File: src/rtl/csd_partial_accum_if.sv
// Handshake bundle between a product-beat source / result consumer and csd_partial_accum.
// The accumulator uses the slave side; the feeder/consumer side uses master.
interface csd_partial_accum_if #(
    parameter int PROD_WIDTH  = 32,
    parameter int ACCUM_WIDTH = 48,
    parameter int LEN_WIDTH   = 8
);
    logic                          start;
    logic [LEN_WIDTH-1:0]          vec_len;
    logic                          sparse_en;
    logic                          in_valid;
    logic                          in_ready;
    logic signed [PROD_WIDTH-1:0]  prod_data;
    logic                          prod_hi;
    logic                          out_valid;
    logic                          out_ready;
    logic signed [ACCUM_WIDTH-1:0] out_lsp;
    logic signed [ACCUM_WIDTH-1:0] out_msp;
    logic                          out_sparse;
    logic                          overflow;
    logic                          busy;

    modport master (
        output start, vec_len, sparse_en, in_valid, prod_data, prod_hi, out_ready,
        input  in_ready, out_valid, out_lsp, out_msp, out_sparse, overflow, busy
    );

    modport slave (
        input  start, vec_len, sparse_en, in_valid, prod_data, prod_hi, out_ready,
        output in_ready, out_valid, out_lsp, out_msp, out_sparse, overflow, busy
    );
endinterface

File: src/rtl/csd_partial_accum.sv
// Accumulates a job of signed product beats into LSP/MSP partial sums and holds the
// finished pair behind a valid/ready handshake for the sparse reduction stage.
module csd_partial_accum #(
    parameter int PROD_WIDTH  = 32,
    parameter int ACCUM_WIDTH = 48,
    parameter int LEN_WIDTH   = 8
) (
    input  logic                  clk,
    input  logic                  rst_n,
    csd_partial_accum_if.slave    bus
);

    typedef enum logic [1:0] {IDLE, ACCUM, HOLD} state_t;

    state_t                        state;
    logic [LEN_WIDTH-1:0]          len_q;
    logic [LEN_WIDTH-1:0]          cnt;
    logic [LEN_WIDTH-1:0]          cnt_nxt;
    logic                          sparse_q;
    logic signed [ACCUM_WIDTH-1:0] lsp_acc;
    logic signed [ACCUM_WIDTH-1:0] msp_acc;
    logic signed [ACCUM_WIDTH-1:0] ext;
    logic signed [ACCUM_WIDTH-1:0] add_a;
    logic signed [ACCUM_WIDTH-1:0] sum;
    logic                          ovf;
    logic                          out_valid_q;
    logic                          busy_q;
    logic                          take_beat;
    logic                          to_msp;

    function automatic logic signed [ACCUM_WIDTH-1:0] sext(input logic signed [PROD_WIDTH-1:0] v);
        return ACCUM_WIDTH'(v);
    endfunction

    // Same-sign operands producing an opposite-sign result means the wrap lost information.
    function automatic logic add_ovf(input logic signed [ACCUM_WIDTH-1:0] a,
                                     input logic signed [ACCUM_WIDTH-1:0] b,
                                     input logic signed [ACCUM_WIDTH-1:0] s);
        return (a[ACCUM_WIDTH-1] == b[ACCUM_WIDTH-1]) && (s[ACCUM_WIDTH-1] != a[ACCUM_WIDTH-1]);
    endfunction

    assign to_msp    = sparse_q && bus.prod_hi;
    assign ext       = sext(bus.prod_data);
    assign add_a     = to_msp ? msp_acc : lsp_acc;
    assign sum       = add_a + ext;
    assign take_beat = (state == ACCUM) && bus.in_valid;
    assign cnt_nxt   = cnt + LEN_WIDTH'(1);

    assign bus.in_ready   = (state == ACCUM);
    assign bus.out_valid  = out_valid_q;
    assign bus.out_lsp    = lsp_acc;
    assign bus.out_msp    = msp_acc;
    assign bus.out_sparse = sparse_q;
    assign bus.overflow   = ovf;
    assign bus.busy       = busy_q;

    always_ff @(posedge clk or negedge rst_n) begin
        if (!rst_n) begin
            state       <= IDLE;
            len_q       <= '0;
            cnt         <= '0;
            sparse_q    <= 1'b0;
            lsp_acc     <= '0;
            msp_acc     <= '0;
            ovf         <= 1'b0;
            out_valid_q <= 1'b0;
            busy_q      <= 1'b0;
        end else begin
            case (state)
                IDLE: begin
                    out_valid_q <= 1'b0;
                    if (bus.start) begin
                        len_q    <= bus.vec_len;
                        sparse_q <= bus.sparse_en;
                        lsp_acc  <= '0;
                        msp_acc  <= '0;
                        ovf      <= 1'b0;
                        cnt      <= '0;
                        busy_q   <= 1'b1;
                        state    <= (bus.vec_len != '0) ? ACCUM : HOLD;
                    end
                end
                ACCUM: begin
                    if (take_beat) begin
                        if (to_msp) msp_acc <= sum;
                        else        lsp_acc <= sum;
                        if (add_ovf(add_a, ext, sum)) ovf <= 1'b1;
                        cnt <= cnt_nxt;
                        if (cnt_nxt == len_q) begin
                            state       <= HOLD;
                            out_valid_q <= 1'b1;
                        end
                    end
                end
                HOLD: begin
                    // A zero-length job enters HOLD straight from IDLE; raise valid one cycle later.
                    if (!out_valid_q) begin
                        out_valid_q <= 1'b1;
                    end else if (bus.out_ready) begin
                        out_valid_q <= 1'b0;
                        busy_q      <= 1'b0;
                        state       <= IDLE;
                    end
                end
                default: state <= IDLE;
            endcase
        end
    end

endmodule
File: src/flat_wrapper.sv
// flat-port wrapper written by rule: the top's interface ports become plain ports
module csd_partial_accum_flat 
#(
    parameter int PROD_WIDTH  = 32,
    parameter int ACCUM_WIDTH = 48,
    parameter int LEN_WIDTH   = 8
)
  (clk, rst_n, bus_start, bus_vec_len, bus_sparse_en, bus_in_valid, bus_prod_data, bus_prod_hi, bus_out_ready, bus_in_ready, bus_out_valid, bus_out_lsp, bus_out_msp, bus_out_sparse, bus_overflow, bus_busy);
  csd_partial_accum_if #(.PROD_WIDTH(PROD_WIDTH), .ACCUM_WIDTH(ACCUM_WIDTH), .LEN_WIDTH(LEN_WIDTH)) bus_i ();
  input  logic clk;
  input  logic rst_n;
  input wire logic [$bits(bus_i.start)-1:0] bus_start;
  input wire logic [$bits(bus_i.vec_len)-1:0] bus_vec_len;
  input wire logic [$bits(bus_i.sparse_en)-1:0] bus_sparse_en;
  input wire logic [$bits(bus_i.in_valid)-1:0] bus_in_valid;
  input wire logic [$bits(bus_i.prod_data)-1:0] bus_prod_data;
  input wire logic [$bits(bus_i.prod_hi)-1:0] bus_prod_hi;
  input wire logic [$bits(bus_i.out_ready)-1:0] bus_out_ready;
  output wire logic [$bits(bus_i.in_ready)-1:0] bus_in_ready;
  output wire logic [$bits(bus_i.out_valid)-1:0] bus_out_valid;
  output wire logic [$bits(bus_i.out_lsp)-1:0] bus_out_lsp;
  output wire logic [$bits(bus_i.out_msp)-1:0] bus_out_msp;
  output wire logic [$bits(bus_i.out_sparse)-1:0] bus_out_sparse;
  output wire logic [$bits(bus_i.overflow)-1:0] bus_overflow;
  output wire logic [$bits(bus_i.busy)-1:0] bus_busy;
  assign bus_i.start = bus_start;
  assign bus_i.vec_len = bus_vec_len;
  assign bus_i.sparse_en = bus_sparse_en;
  assign bus_i.in_valid = bus_in_valid;
  assign bus_i.prod_data = bus_prod_data;
  assign bus_i.prod_hi = bus_prod_hi;
  assign bus_i.out_ready = bus_out_ready;
  assign bus_in_ready = bus_i.in_ready;
  assign bus_out_valid = bus_i.out_valid;
  assign bus_out_lsp = bus_i.out_lsp;
  assign bus_out_msp = bus_i.out_msp;
  assign bus_out_sparse = bus_i.out_sparse;
  assign bus_overflow = bus_i.overflow;
  assign bus_busy = bus_i.busy;
  csd_partial_accum #(.PROD_WIDTH(PROD_WIDTH), .ACCUM_WIDTH(ACCUM_WIDTH), .LEN_WIDTH(LEN_WIDTH)) u_core (.clk(clk), .rst_n(rst_n), .bus(bus_i));
endmodule
File: config.mk
export PLATFORM = asap7
export DESIGN_NAME = csd_partial_accum_flat
export DESIGN_NICKNAME = d
export VERILOG_FILES = /design/src/rtl/csd_partial_accum_if.sv /design/src/rtl/csd_partial_accum.sv /design/src/flat_wrapper.sv
export SDC_FILE = /design/constraint.sdc
export NUM_CORES = 1
export LEC_CHECK = 0
export BUFFER_PORTS_ARGS = -buffer_cell BUFx2_ASAP7_75t_R
export CAP_MARGIN = 20
export CELL_PAD_IN_SITES_DETAIL_PLACEMENT = 1
export CELL_PAD_IN_SITES_GLOBAL_PLACEMENT = 1
export CORE_UTILIZATION = 40
export CORNER = BC
export DETAILED_ROUTE_END_ITERATION = 12
export PLACE_DENSITY_LB_ADDON = 0.25
export SYNTH_ARGS = -nofsm -noshare
export SYNTH_HDL_FRONTEND = slang
export SYNTH_SLANG_ARGS = --single-unit
File: constraint.sdc
# times in ps, capacitances in fF
create_clock -name clk -period 440 [get_ports clk]
set_clock_uncertainty 10 [all_clocks]
set_input_delay 88 -clock clk [delete_from_list [all_inputs] [get_ports clk]]
set_output_delay 88 -clock clk [all_outputs]
set_load 2 [all_outputs]
# After elaboration in Yosys (flattened, before gate mapping)
# Cells that the tools add are included.
dict set report word_totals {
  out_inout_bits 101
  wordCells 71
  input_bits 47
  register_bits 118
}
dict set report classes {
  reduce_logical 16
  eq_ne 13
  muxes 31
  add_sub_neg 2
}
# op n
set ops {}
lappend ops {{48-bit 2-to-1 mux} 6}
lappend ops {{48-bit one-hot mux with 2 select lines} 2}
lappend ops {{48-bit by 32-bit adder with 48-bit output} 1}
lappend ops {{8-bit 2-to-1 mux} 2}
lappend ops {{8-bit one-hot mux with 2 select lines} 1}
lappend ops {{4-bit AND reduction} 4}
lappend ops {{2-bit 2-to-1 mux} 6}
lappend ops {{1-bit 2-to-1 mux} 10}
lappend ops {{2-bit by 1-bit inequality test with 1-bit output (second input constant)} 5}
lappend ops {{8-bit by 1-bit adder with 8-bit output (second input constant)} 1}
lappend ops {{8-bit == test} 1}
lappend ops {{8-bit nonzero test} 1}
lappend ops {{2-bit inequality test (second input constant)} 3}
lappend ops {{2-bit one-hot mux with 3 select lines} 1}
lappend ops {{3-bit AND reduction} 2}
lappend ops {{5-bit AND reduction} 1}
lappend ops {{1-bit one-hot mux with 2 select lines} 2}
lappend ops {{2-bit nonzero test} 2}
lappend ops {{1-bit logical AND} 3}
lappend ops {{1-bit one-hot mux with 3 select lines} 1}
lappend ops {{3-bit nonzero test} 1}
lappend ops {{2-bit by 1-bit == test with 1-bit output (second input constant)} 1}
lappend ops {{2-bit == test (second input constant)} 1}
lappend ops {{2-bit logical NOT} 1}
lappend ops {{other kinds (3)} 3}

# Depth between registers and ports, before layout
# Gate-level depths: netlist of run 1.
dict set report depth {
  depth_word 8
  ltp_mapped 15
  ltp_nobuf 13
}

# Least setup slack after synthesis of run 1
# No wires, ideal clock.
dict set report synth_timing {
  path_type {input-to-reg}
  startpoint {input port bus_prod_hi}
  endpoint {register u_core.msp_acc[40], in the netlist u_core.bus.out_msp[40]}
  stages 13
  required_ps 415.3
  n_path_buf 1
  arrival_ps 366.6
  setup_ps 14.7
  slack_ps 48.7
  cell_sequence {BUFx2 -> AO21x1 -> AND3x1 -> FAx1 -> OA211x2 -> OA31x2 -> OR5x1 -> AOI211x1 -> OR3x1 -> AOI21x1 -> OA21x2 -> XOR2x2 -> AO31x2}
}
dict set report synth_via {
  elab_chain_len 6
  elab_cells_between_ends 8
  classes_between {add/sub (1); eq/ne (1); mux (4); reduce/logical (2)}
}
# item line_no
set synth_lines {}
lappend synth_lines {{from (decl)} flat_wrapper.sv:17} ;# input wire logic [$bits(bus_i.prod_hi)-1:0] bus_prod_hi;
lappend synth_lines {{1-bit logical AND *} csd_partial_accum.sv:42} ;# assign to_msp = sparse_q && bus.prod_hi;
lappend synth_lines {{48-bit 2-to-1 mux} csd_partial_accum.sv:44} ;# assign add_a = to_msp ? msp_acc : lsp_acc;
lappend synth_lines {{48-bit by 32-bit adder with 48-bit output} csd_partial_accum.sv:45} ;# assign sum = add_a + ext;
lappend synth_lines {{48-bit 2-to-1 mux} csd_partial_accum.sv:85} ;# if (to_msp) msp_acc <= sum;
lappend synth_lines {{48-bit 2-to-1 mux} csd_partial_accum.sv:84} ;# if (take_beat) begin
lappend synth_lines {{48-bit one-hot mux with 2 select lines} csd_partial_accum.sv:69} ;# case (state)
lappend synth_lines {{to (signal assigned)} csd_partial_accum.sv:85}
lappend synth_lines {{to (decl)} csd_partial_accum.sv:21} ;# logic signed [ACCUM_WIDTH-1:0] msp_acc;
# Every way passes the cells marked *; elsewhere a longest branch is shown, timed or not. The select of a mux whose other input is x is not followed.
# A chain may end at the register's enable or synchronous reset.

# Worst setup path in the final report of run 1
dict set report layout_timing {
  startpoint {register u_core.sparse_q, in the netlist u_core.bus.out_sparse}
  endpoint {register u_core.msp_acc[40], in the netlist u_core.bus.out_msp[40]}
}
dict set report layout_via {
  elab_chain_len 6
  elab_cells_between_ends 8
  classes_between {add/sub (1); eq/ne (1); mux (4); reduce/logical (2)}
}
# item line_no
set layout_lines {}
lappend layout_lines {{from (decl)} csd_partial_accum.sv:19} ;# logic sparse_q;
lappend layout_lines {{from (signal assigned)} csd_partial_accum.sv:74} ;# sparse_q <= bus.sparse_en;
lappend layout_lines {{1-bit logical AND *} csd_partial_accum.sv:42}
lappend layout_lines {{48-bit 2-to-1 mux} csd_partial_accum.sv:44}
lappend layout_lines {{48-bit by 32-bit adder with 48-bit output} csd_partial_accum.sv:45}
lappend layout_lines {{48-bit 2-to-1 mux} csd_partial_accum.sv:85}
lappend layout_lines {{48-bit 2-to-1 mux} csd_partial_accum.sv:84}
lappend layout_lines {{48-bit one-hot mux with 2 select lines} csd_partial_accum.sv:69}
# Marks and branches as above.

==> results of run 1 <==
## cells in the final DEF, fill, tap and decap left out, types with 28 or more instances in the layout
master,count
XNOR2x2,75
OAI21x1,31
DFFASRHQNx1,118
AND3x1,75
AND4x1,31
NOR2x1,64
INVx1,153
NAND2x1,29
TIEHIx1,118
AO21x1,131
OA21x2,57
AND2x2,74
OAI22x1,39
BUFx2,146
OR3x1,64
OR2x2,28
## cell usage after synthesis, types with 24 or more instances
cell           n
XNOR2x2       75
BUFx2         46
AND4x1        31
OAI22x1       39
MAJx2         26
DFFASRHQNx1  118
OR3x1         64
OAI21x1       31
OA21x2        57
NOR2x1        64
AND3x1        75
AO21x1       132
OR4x1         24
INVx1        153
OA211x2       25
AND2x2        74
OR2x2         28
NAND2x1       29
## power by group through the flow
stage	combinational [W]	clock [W]	sequential, W
3_5_place_dp	0.00290	0	0.000794
4_1_cts	0.00291	0.000476	0.000788
6_report	0.00290	0.000472	0.000789
3_3_place_gp	0.00288	0	0.000795
2_1_floorplan	0.00245	0	0.000750
5_1_grt	0.00302	0.000491	0.000802
## per-stage QoR
step	cell area (um^2)	hold slack (ps)	std cells	utilization, %
floorplan	162	26.9	1349	-
global placement	175	27.8	1611	45.6
detailed placement	175	28.1	1613	45.8
CTS	180	17.9	1645	47.1
global route	180	18.6	1645	47.1
finish	180	21.6	1645	47.1
## routing by layer
metal	vias up	GRT usage, %	wire (um)
M3	737	22.9	2200
M1	4703	-	-
M7	-	0	0
M5	4	2.49	98
M6	2	0	0
M4	102	2.94	400
M2	7408	26.5	1750
## worst min path at each step
stage | slack (ps) | end | startpoint | depth (start not counted)
finish | 22 | u_core.bus.out_msp[43] | rst_n | 2
global route | 19 | u_core.bus.out_msp[43] | rst_n | 2
CTS | 18 | u_core.bus.out_msp[43] | rst_n | 2
detailed placement | 28 | u_core.bus.out_lsp[2] | u_core.bus.out_lsp[2] | 1
global placement | 28 | u_core.bus.out_msp[1] | u_core.bus.out_msp[1] | 1
floorplan | 27 | u_core.bus.out_lsp[2] | u_core.bus.out_lsp[2] | 1
## layout make-up
type / instances / area [um^2] / share of cell area (%)
clock buffers: 20 / 3.95 / 2.19
clock inverters: 12 / 1.09 / 0.606
inverters: 155 / 6.85 / 3.80
multi-input cells: 895 / 99.6 / 55.2
flip-flops and latches: 118 / 44.7 / 24.8
well taps: 144 / 4.20 / 2.33
tie cells: 118 / 5.16 / 2.86
repair buffers: 183 / 14.9 / 8.24
## logic make-up after synthesis
logic type               count (synthesis)  synth area share (%)
other                                    1                0.0280
buffers and inverters                  218                  7.75
AO/OA/AOI/OAI                          362                  27.2
flip-flops                             118                  28.6
AND/OR/NAND/NOR                        414                  24.7
adder cells (fa/ha/maj)                 27                  2.31
XOR/XNOR                                92                  9.45
## sequential cells by signal (all words and copies together), names as in the netlist
| name | flops |
|---|---|
| u_core.bus.out_valid | 1 |
| u_core.bus.overflow | 1 |
| u_core.len_q | 8 |
| u_core.bus.busy | 1 |
| u_core.bus.out_msp | 48 |
| u_core.bus.out_sparse | 1 |
| u_core.state | 2 |
| u_core.cnt | 8 |
| u_core.bus.out_lsp | 48 |
==> impl_metrics.py, run 1 <==
metrics = {
    "status": {
        "status": "finished, final reports clean",
    },
    "pwr": {
        "p_leak_nw": 101,
        "p_sw_share_pct": 45.6,
        "power_frac_seq_pct": 18.9,
        "finalPower_w": 0.00417,
        "p_sw_w": 0.00190,
        "power_frac_clock_pct": 11.3,
        "power_density_mw_per_mm2": 23100,
        "ir_drop_mv": 4.61,
        "intPower_w": 0.00227,
        "p_comb_share_pct": 69.7,
    },
    "clock_tree": {
        "clock_sinks": 118,
        "clk_latency_ps": 65,
        "clockBufferDepth": 2,
        "cts_hold_buf": 0,
        "cts_tree": "done",
        "htreeDepth": 4,
        "root_buffer": "BUFx4",
        "cts_setup_buffers": 0,
        "numCtsBuffers": 17,
        "cts.clk_slew.worst_paths_ps": 12,
        "cts_resized": 0,
    },
    "critical_path": {
        "path_delay_family": "compound AO/OA/AOI/OAI gates",
        "arrival_ps": 430,
        "crit_buf_inv": 1,
        "cp.depth": 13,
        "cp_cell_sequence": "BUFx6f, OR3x1, AND3x1, FAx1, OA211x2, OA31x2, OR5x1, AOI211x1, OR3x1, AOI21x1, OA21x2, XOR2x2, AO31x2",
        "crit_path_top_delay_cell": "DFFASRHQNx1",
        "crit-reg2reg-launch": "u_core.bus.out_sparse",
        "endpoint": "u_core.bus.out_msp[40]",
        "r2r-end": "u_core.bus.out_msp[40]",
        "worstSetupEndpointType": "flip-flop",
        "cp_max_fo": 44,
        "cpPeakStageDelay_ps": 55,
        "ff2ff_path_depth": 13,
        "critPathLaunch": "u_core.bus.out_sparse",
        "path_common_cell": "OR3x1",
        "crit_type": "flip-flop to flip-flop",
        "rrSetupSlack_ps": 49,
        "worst_setup_path_start_kind": "flip-flop",
        "required_ps": 480,
    },
    "logic_synthesis": {
        "synth_cells": 1232,
        "netlist_area_um2": 156,
        "netlist.top_cell.by_area": "DFFASRHQNx1",
        "synth-async-reset-ratio_pct": 100,
        "synth_top_area_share_pct": 28.6,
        "ys_seq_area_share_pct": 28.6,
        "yosysUniqueCellTypes": 48,
        "ys_ff_latch": 118,
        "yosys-top-cells-area": "DFFASRHQNx1 29%, XNOR2x2 7.7%, AO21x1 7.4%",
        "yosys_warnings": 1,
        "synthFlopType": "DFFASRHQNx1",
        "synth_area_per_cell_um2": 0.127,
    },
    "timing": {
        "fmax_mhz": 2560,
        "worst_slew_pin_slew_ps": 212,
        "maxSlewHeadroom_pct": 33.9,
        "finalCritPeriodShare_pct": 88.8,
        "layout_setup_ws_ps": 49.3,
        "post-route-min-period_ps": 391,
        "hold_viol": 0,
        "rsz0062_at_grt": "false",
        "setup_tns_ps": 0,
        "setup_viol": 0,
        "final_max_slew_viol_count": 0,
    },
    "floorplanning": {
        "die_width_um": 21.8,
        "core_area_um2": 383,
        "die_area_um2": 474,
        "die_h_um": 21.8,
        "rows": 72,
        "io_pins": 148,
        "initial_core_util_pct": 40.8,
    },
    "routing": {
        "viasPerCell": 7.88,
        "wirelength_um": 4450,
        "first_iter_violations": 236,
        "vias": 13000,
        "dr.pass1.iters": 4,
        "ant_nets": 0,
        "routedWlPerCell_um": 2.70,
        "remaining_drc_errors": 0,
    },
    "finish": {
        "fillerInstances": 2632,
        "layout-drive-gt1-share_pct": 36.6,
        "antenna-diode-count": 0,
        "area_delta_synth_final_pct": 15.3,
        "fin_nets": 1536,
    },
    "placement": {
        "gp_congestion": 0.593,
        "hpwl_um": 3450,
        "dp_worst_setup_slack_ps": 6.94,
        "io_buffer_count": 147,
    },
    "global_route": {
        "grt_usage_pct": 11.3,
        "grt-ovfl-total": 0,
        "grt_max_degree": 45,
        "grt_pass1_wl_um": 6750,
        "grt_pass1_vias": 11900,
    },
    "min_path": {
        "hp-class": "primary input to async pin",
    },
    "job": {
        "max_cap_violations": 0,
    },
}
Power figures use the tool's default switching activity.
==> run 2, diff against run 1 <==
--- a/config.mk
+++ b/config.mk
@@ -12,6 +12,7 @@
 export CORE_UTILIZATION = 40
 export CORNER = BC
+export CTS_CLUSTER_SIZE = 14
 export DETAILED_ROUTE_END_ITERATION = 12
-export PLACE_DENSITY_LB_ADDON = 0.25
+export PLACE_DENSITY = 0.75
 export SYNTH_ARGS = -nofsm -noshare
 export SYNTH_HDL_FRONTEND = slang
==> constraint.sdc (replaced) <==
# times in ps, capacitances in fF
create_clock -name clk -period 440 [get_ports clk]
set_clock_uncertainty 10 [all_clocks]
set_input_delay 0 -clock clk [delete_from_list [all_inputs] [get_ports clk]]
set_output_delay 0 -clock clk [all_outputs]
set_load 2 [all_outputs]
==> impl_metrics.py, run 2 (synthesized netlist as in run 1, its figures left out) <==
metrics = {
    "critical_path": {
        "cpPeakStageDelay_ps": 53,
        "path_common_cell": "OR3x1",
        "crit_path_top_delay_cell": "DFFASRHQNx1",
        "worst_setup_path_start_kind": "flip-flop",
        "required_ps": 480,
        "crit_type": "flip-flop to flip-flop",
        "path_delay_family": "compound AO/OA/AOI/OAI gates",
        "ff2ff_path_depth": 13,
        "crit_buf_inv": 1,
        "cp_max_fo": 51,
        "arrival_ps": 438,
        "rrSetupSlack_ps": 43,
        "crit-reg2reg-launch": "u_core.bus.out_sparse",
        "r2r-end": "u_core.bus.out_lsp[40]",
        "cp_cell_sequence": "BUFx6f, OR3x1, AND3x1, FAx1, OA211x2, OA31x2, OR5x1, AOI211x1, OR3x1, AOI21x1, OA21x2, XOR2x2, AO31x2",
        "worstSetupEndpointType": "flip-flop",
    },
    "floorplanning": {
        "initial_core_util_pct": 40.8,
        "io_pins": 148,
        "die_h_um": 21.8,
        "die_area_um2": 474,
        "die_width_um": 21.8,
        "core_area_um2": 383,
        "rows": 72,
    },
    "routing": {
        "remaining_drc_errors": 0,
        "ant_nets": 0,
        "viasPerCell": 7.76,
        "wirelength_um": 4710,
        "routedWlPerCell_um": 2.69,
        "dr.pass1.iters": 4,
        "first_iter_violations": 326,
        "vias": 13600,
    },
    "clock_tree": {
        "clockBufferDepth": 2,
        "cts.clk_slew.worst_paths_ps": 15,
        "cts_resized": 0,
        "clock_sinks": 118,
        "htreeDepth": 4,
        "clk_latency_ps": 66,
        "numCtsBuffers": 17,
        "cts_tree": "done",
        "root_buffer": "BUFx4",
    },
    "pwr": {
        "p_leak_nw": 105,
        "power_density_mw_per_mm2": 22500,
        "finalPower_w": 0.00422,
        "ir_drop_mv": 5.28,
    },
    "min_path": {
        "min_path_cells": 7,
        "hp-class": "primary input to flip-flop",
        "min_to": "u_core.bus.out_msp[16]",
        "hp-start": "bus_prod_data[16]",
    },
    "job": {
        "max_cap_violations": 0,
    },
    "timing": {
        "fin_worst_hold_slack_ps": 3.92,
        "setup_viol": 0,
        "setup_tns_ps": 0,
        "post-route-min-period_ps": 397,
        "worst_slew_pin_slew_ps": 267,
        "maxSlewHeadroom_pct": 16.6,
        "finalCritPeriodShare_pct": 90.3,
        "hold_viol": 0,
        "rsz0062_at_grt": "false",
        "fmax_mhz": 2520,
        "final_max_slew_viol_count": 0,
    },
    "placement": {
        "hpwl_um": 3340,
        "io_buffer_count": 147,
        "gp_congestion": 0.591,
        "numPlacedInstances": 1600,
    },
    "global_route": {
        "grt-ovfl-total": 0,
        "grt_usage_pct": 11.9,
        "grt_max_degree": 56,
        "grt_pass1_wl_um": 7120,
        "grt_pass1_vias": 12800,
    },
    "finish": {
        "area_delta_synth_final_pct": 19.7,
        "layout-drive-gt1-share_pct": 40.7,
        "layout_common_cells": "265 x BUFx2, 153 x INVx1, 131 x AO21x1, 118 x DFFASRHQNx1, 118 x TIEHIx1",
        "fin_nets": 1641,
        "stdcell_count": 1750,
        "final_common_cell": "BUFx2",
        "antenna-diode-count": 0,
    },
    "status": {
        "status": "finished, final reports clean",
    },
}
[run 2: cell types whose count changed in the layout (fill, tap and decap cells not counted), moves of 2 or more]
cell     delta
BUFx2     +119
BUFx3       -7
BUFx6f      -4
BUFx16f     -2
BUFx8       -2
[run 2: worst reg2reg max path, stage by stage, from the launching register on]
cell and delay (ps):
DFFASRHQNx1 53, BUFx6f 33, OR3x1 27, AND3x1 23, FAx1 18, OA211x2 33
OA31x2 21, OR5x1 37, AOI211x1 13, OR3x1 25, AOI21x1 20, OA21x2 24
XOR2x2 27, AO31x2 16
[run 2: where the power goes]
part	internal, W	total (W)	switching (W)
clock network	0.000266	0.000467	0.000201
logic	0.00144	0.00296	0.00152
registers	0.000595	0.000792	0.000197
[run 2: final cells by class]
| class | count | area [um^2] |
|---|---|---|
| fill | 2712 | 196 |
| inverter | 155 | 6.85 |
| tie | 118 | 5.16 |
| multi-input combinational | 895 | 99.6 |
| clock inverter | 12 | 1.30 |
| clock buffer | 20 | 3.91 |
| timing repair buffer | 288 | 21.6 |
| tap | 144 | 4.20 |
| sequential | 118 | 44.7 |
[run 2: layer usage]
metal,global-route usage [%],wire (um)
M2,26.6,1770
M3,25.3,2400
M4,3.18,445
M5,2.29,100
M6,0,0
M7,0,0
[run 2: what timing repair did]
action	in CTS	in global routing
hold buffers	118	0
setup buffers	0	0
hold endpoints to repair	164	0
[run 2: worst max-delay path by stage]
stage / start / endpoint / cells after the start
global route: u_core.bus.out_sparse / u_core.bus.out_msp[42] / 13
CTS: u_core.bus.out_sparse / u_core.bus.out_lsp[42] / 13
global placement: u_core.bus.out_sparse / u_core.bus.out_msp[42] / 13
finish: u_core.bus.out_sparse / u_core.bus.out_lsp[40] / 13
floorplan: u_core.bus.out_sparse / u_core.bus.out_msp[40] / 15
detailed placement: u_core.bus.out_sparse / u_core.bus.out_lsp[42] / 13
[run 2: through the flow]
stage	instance area, um^2	utilization, %	setup WS, ps
floorplan	162	-	77.0
global placement	174	45.3	52.8
detailed placement	174	45.3	49.3
CTS	187	48.9	45.2
global route	187	48.9	32.5
finish	187	48.9	42.8
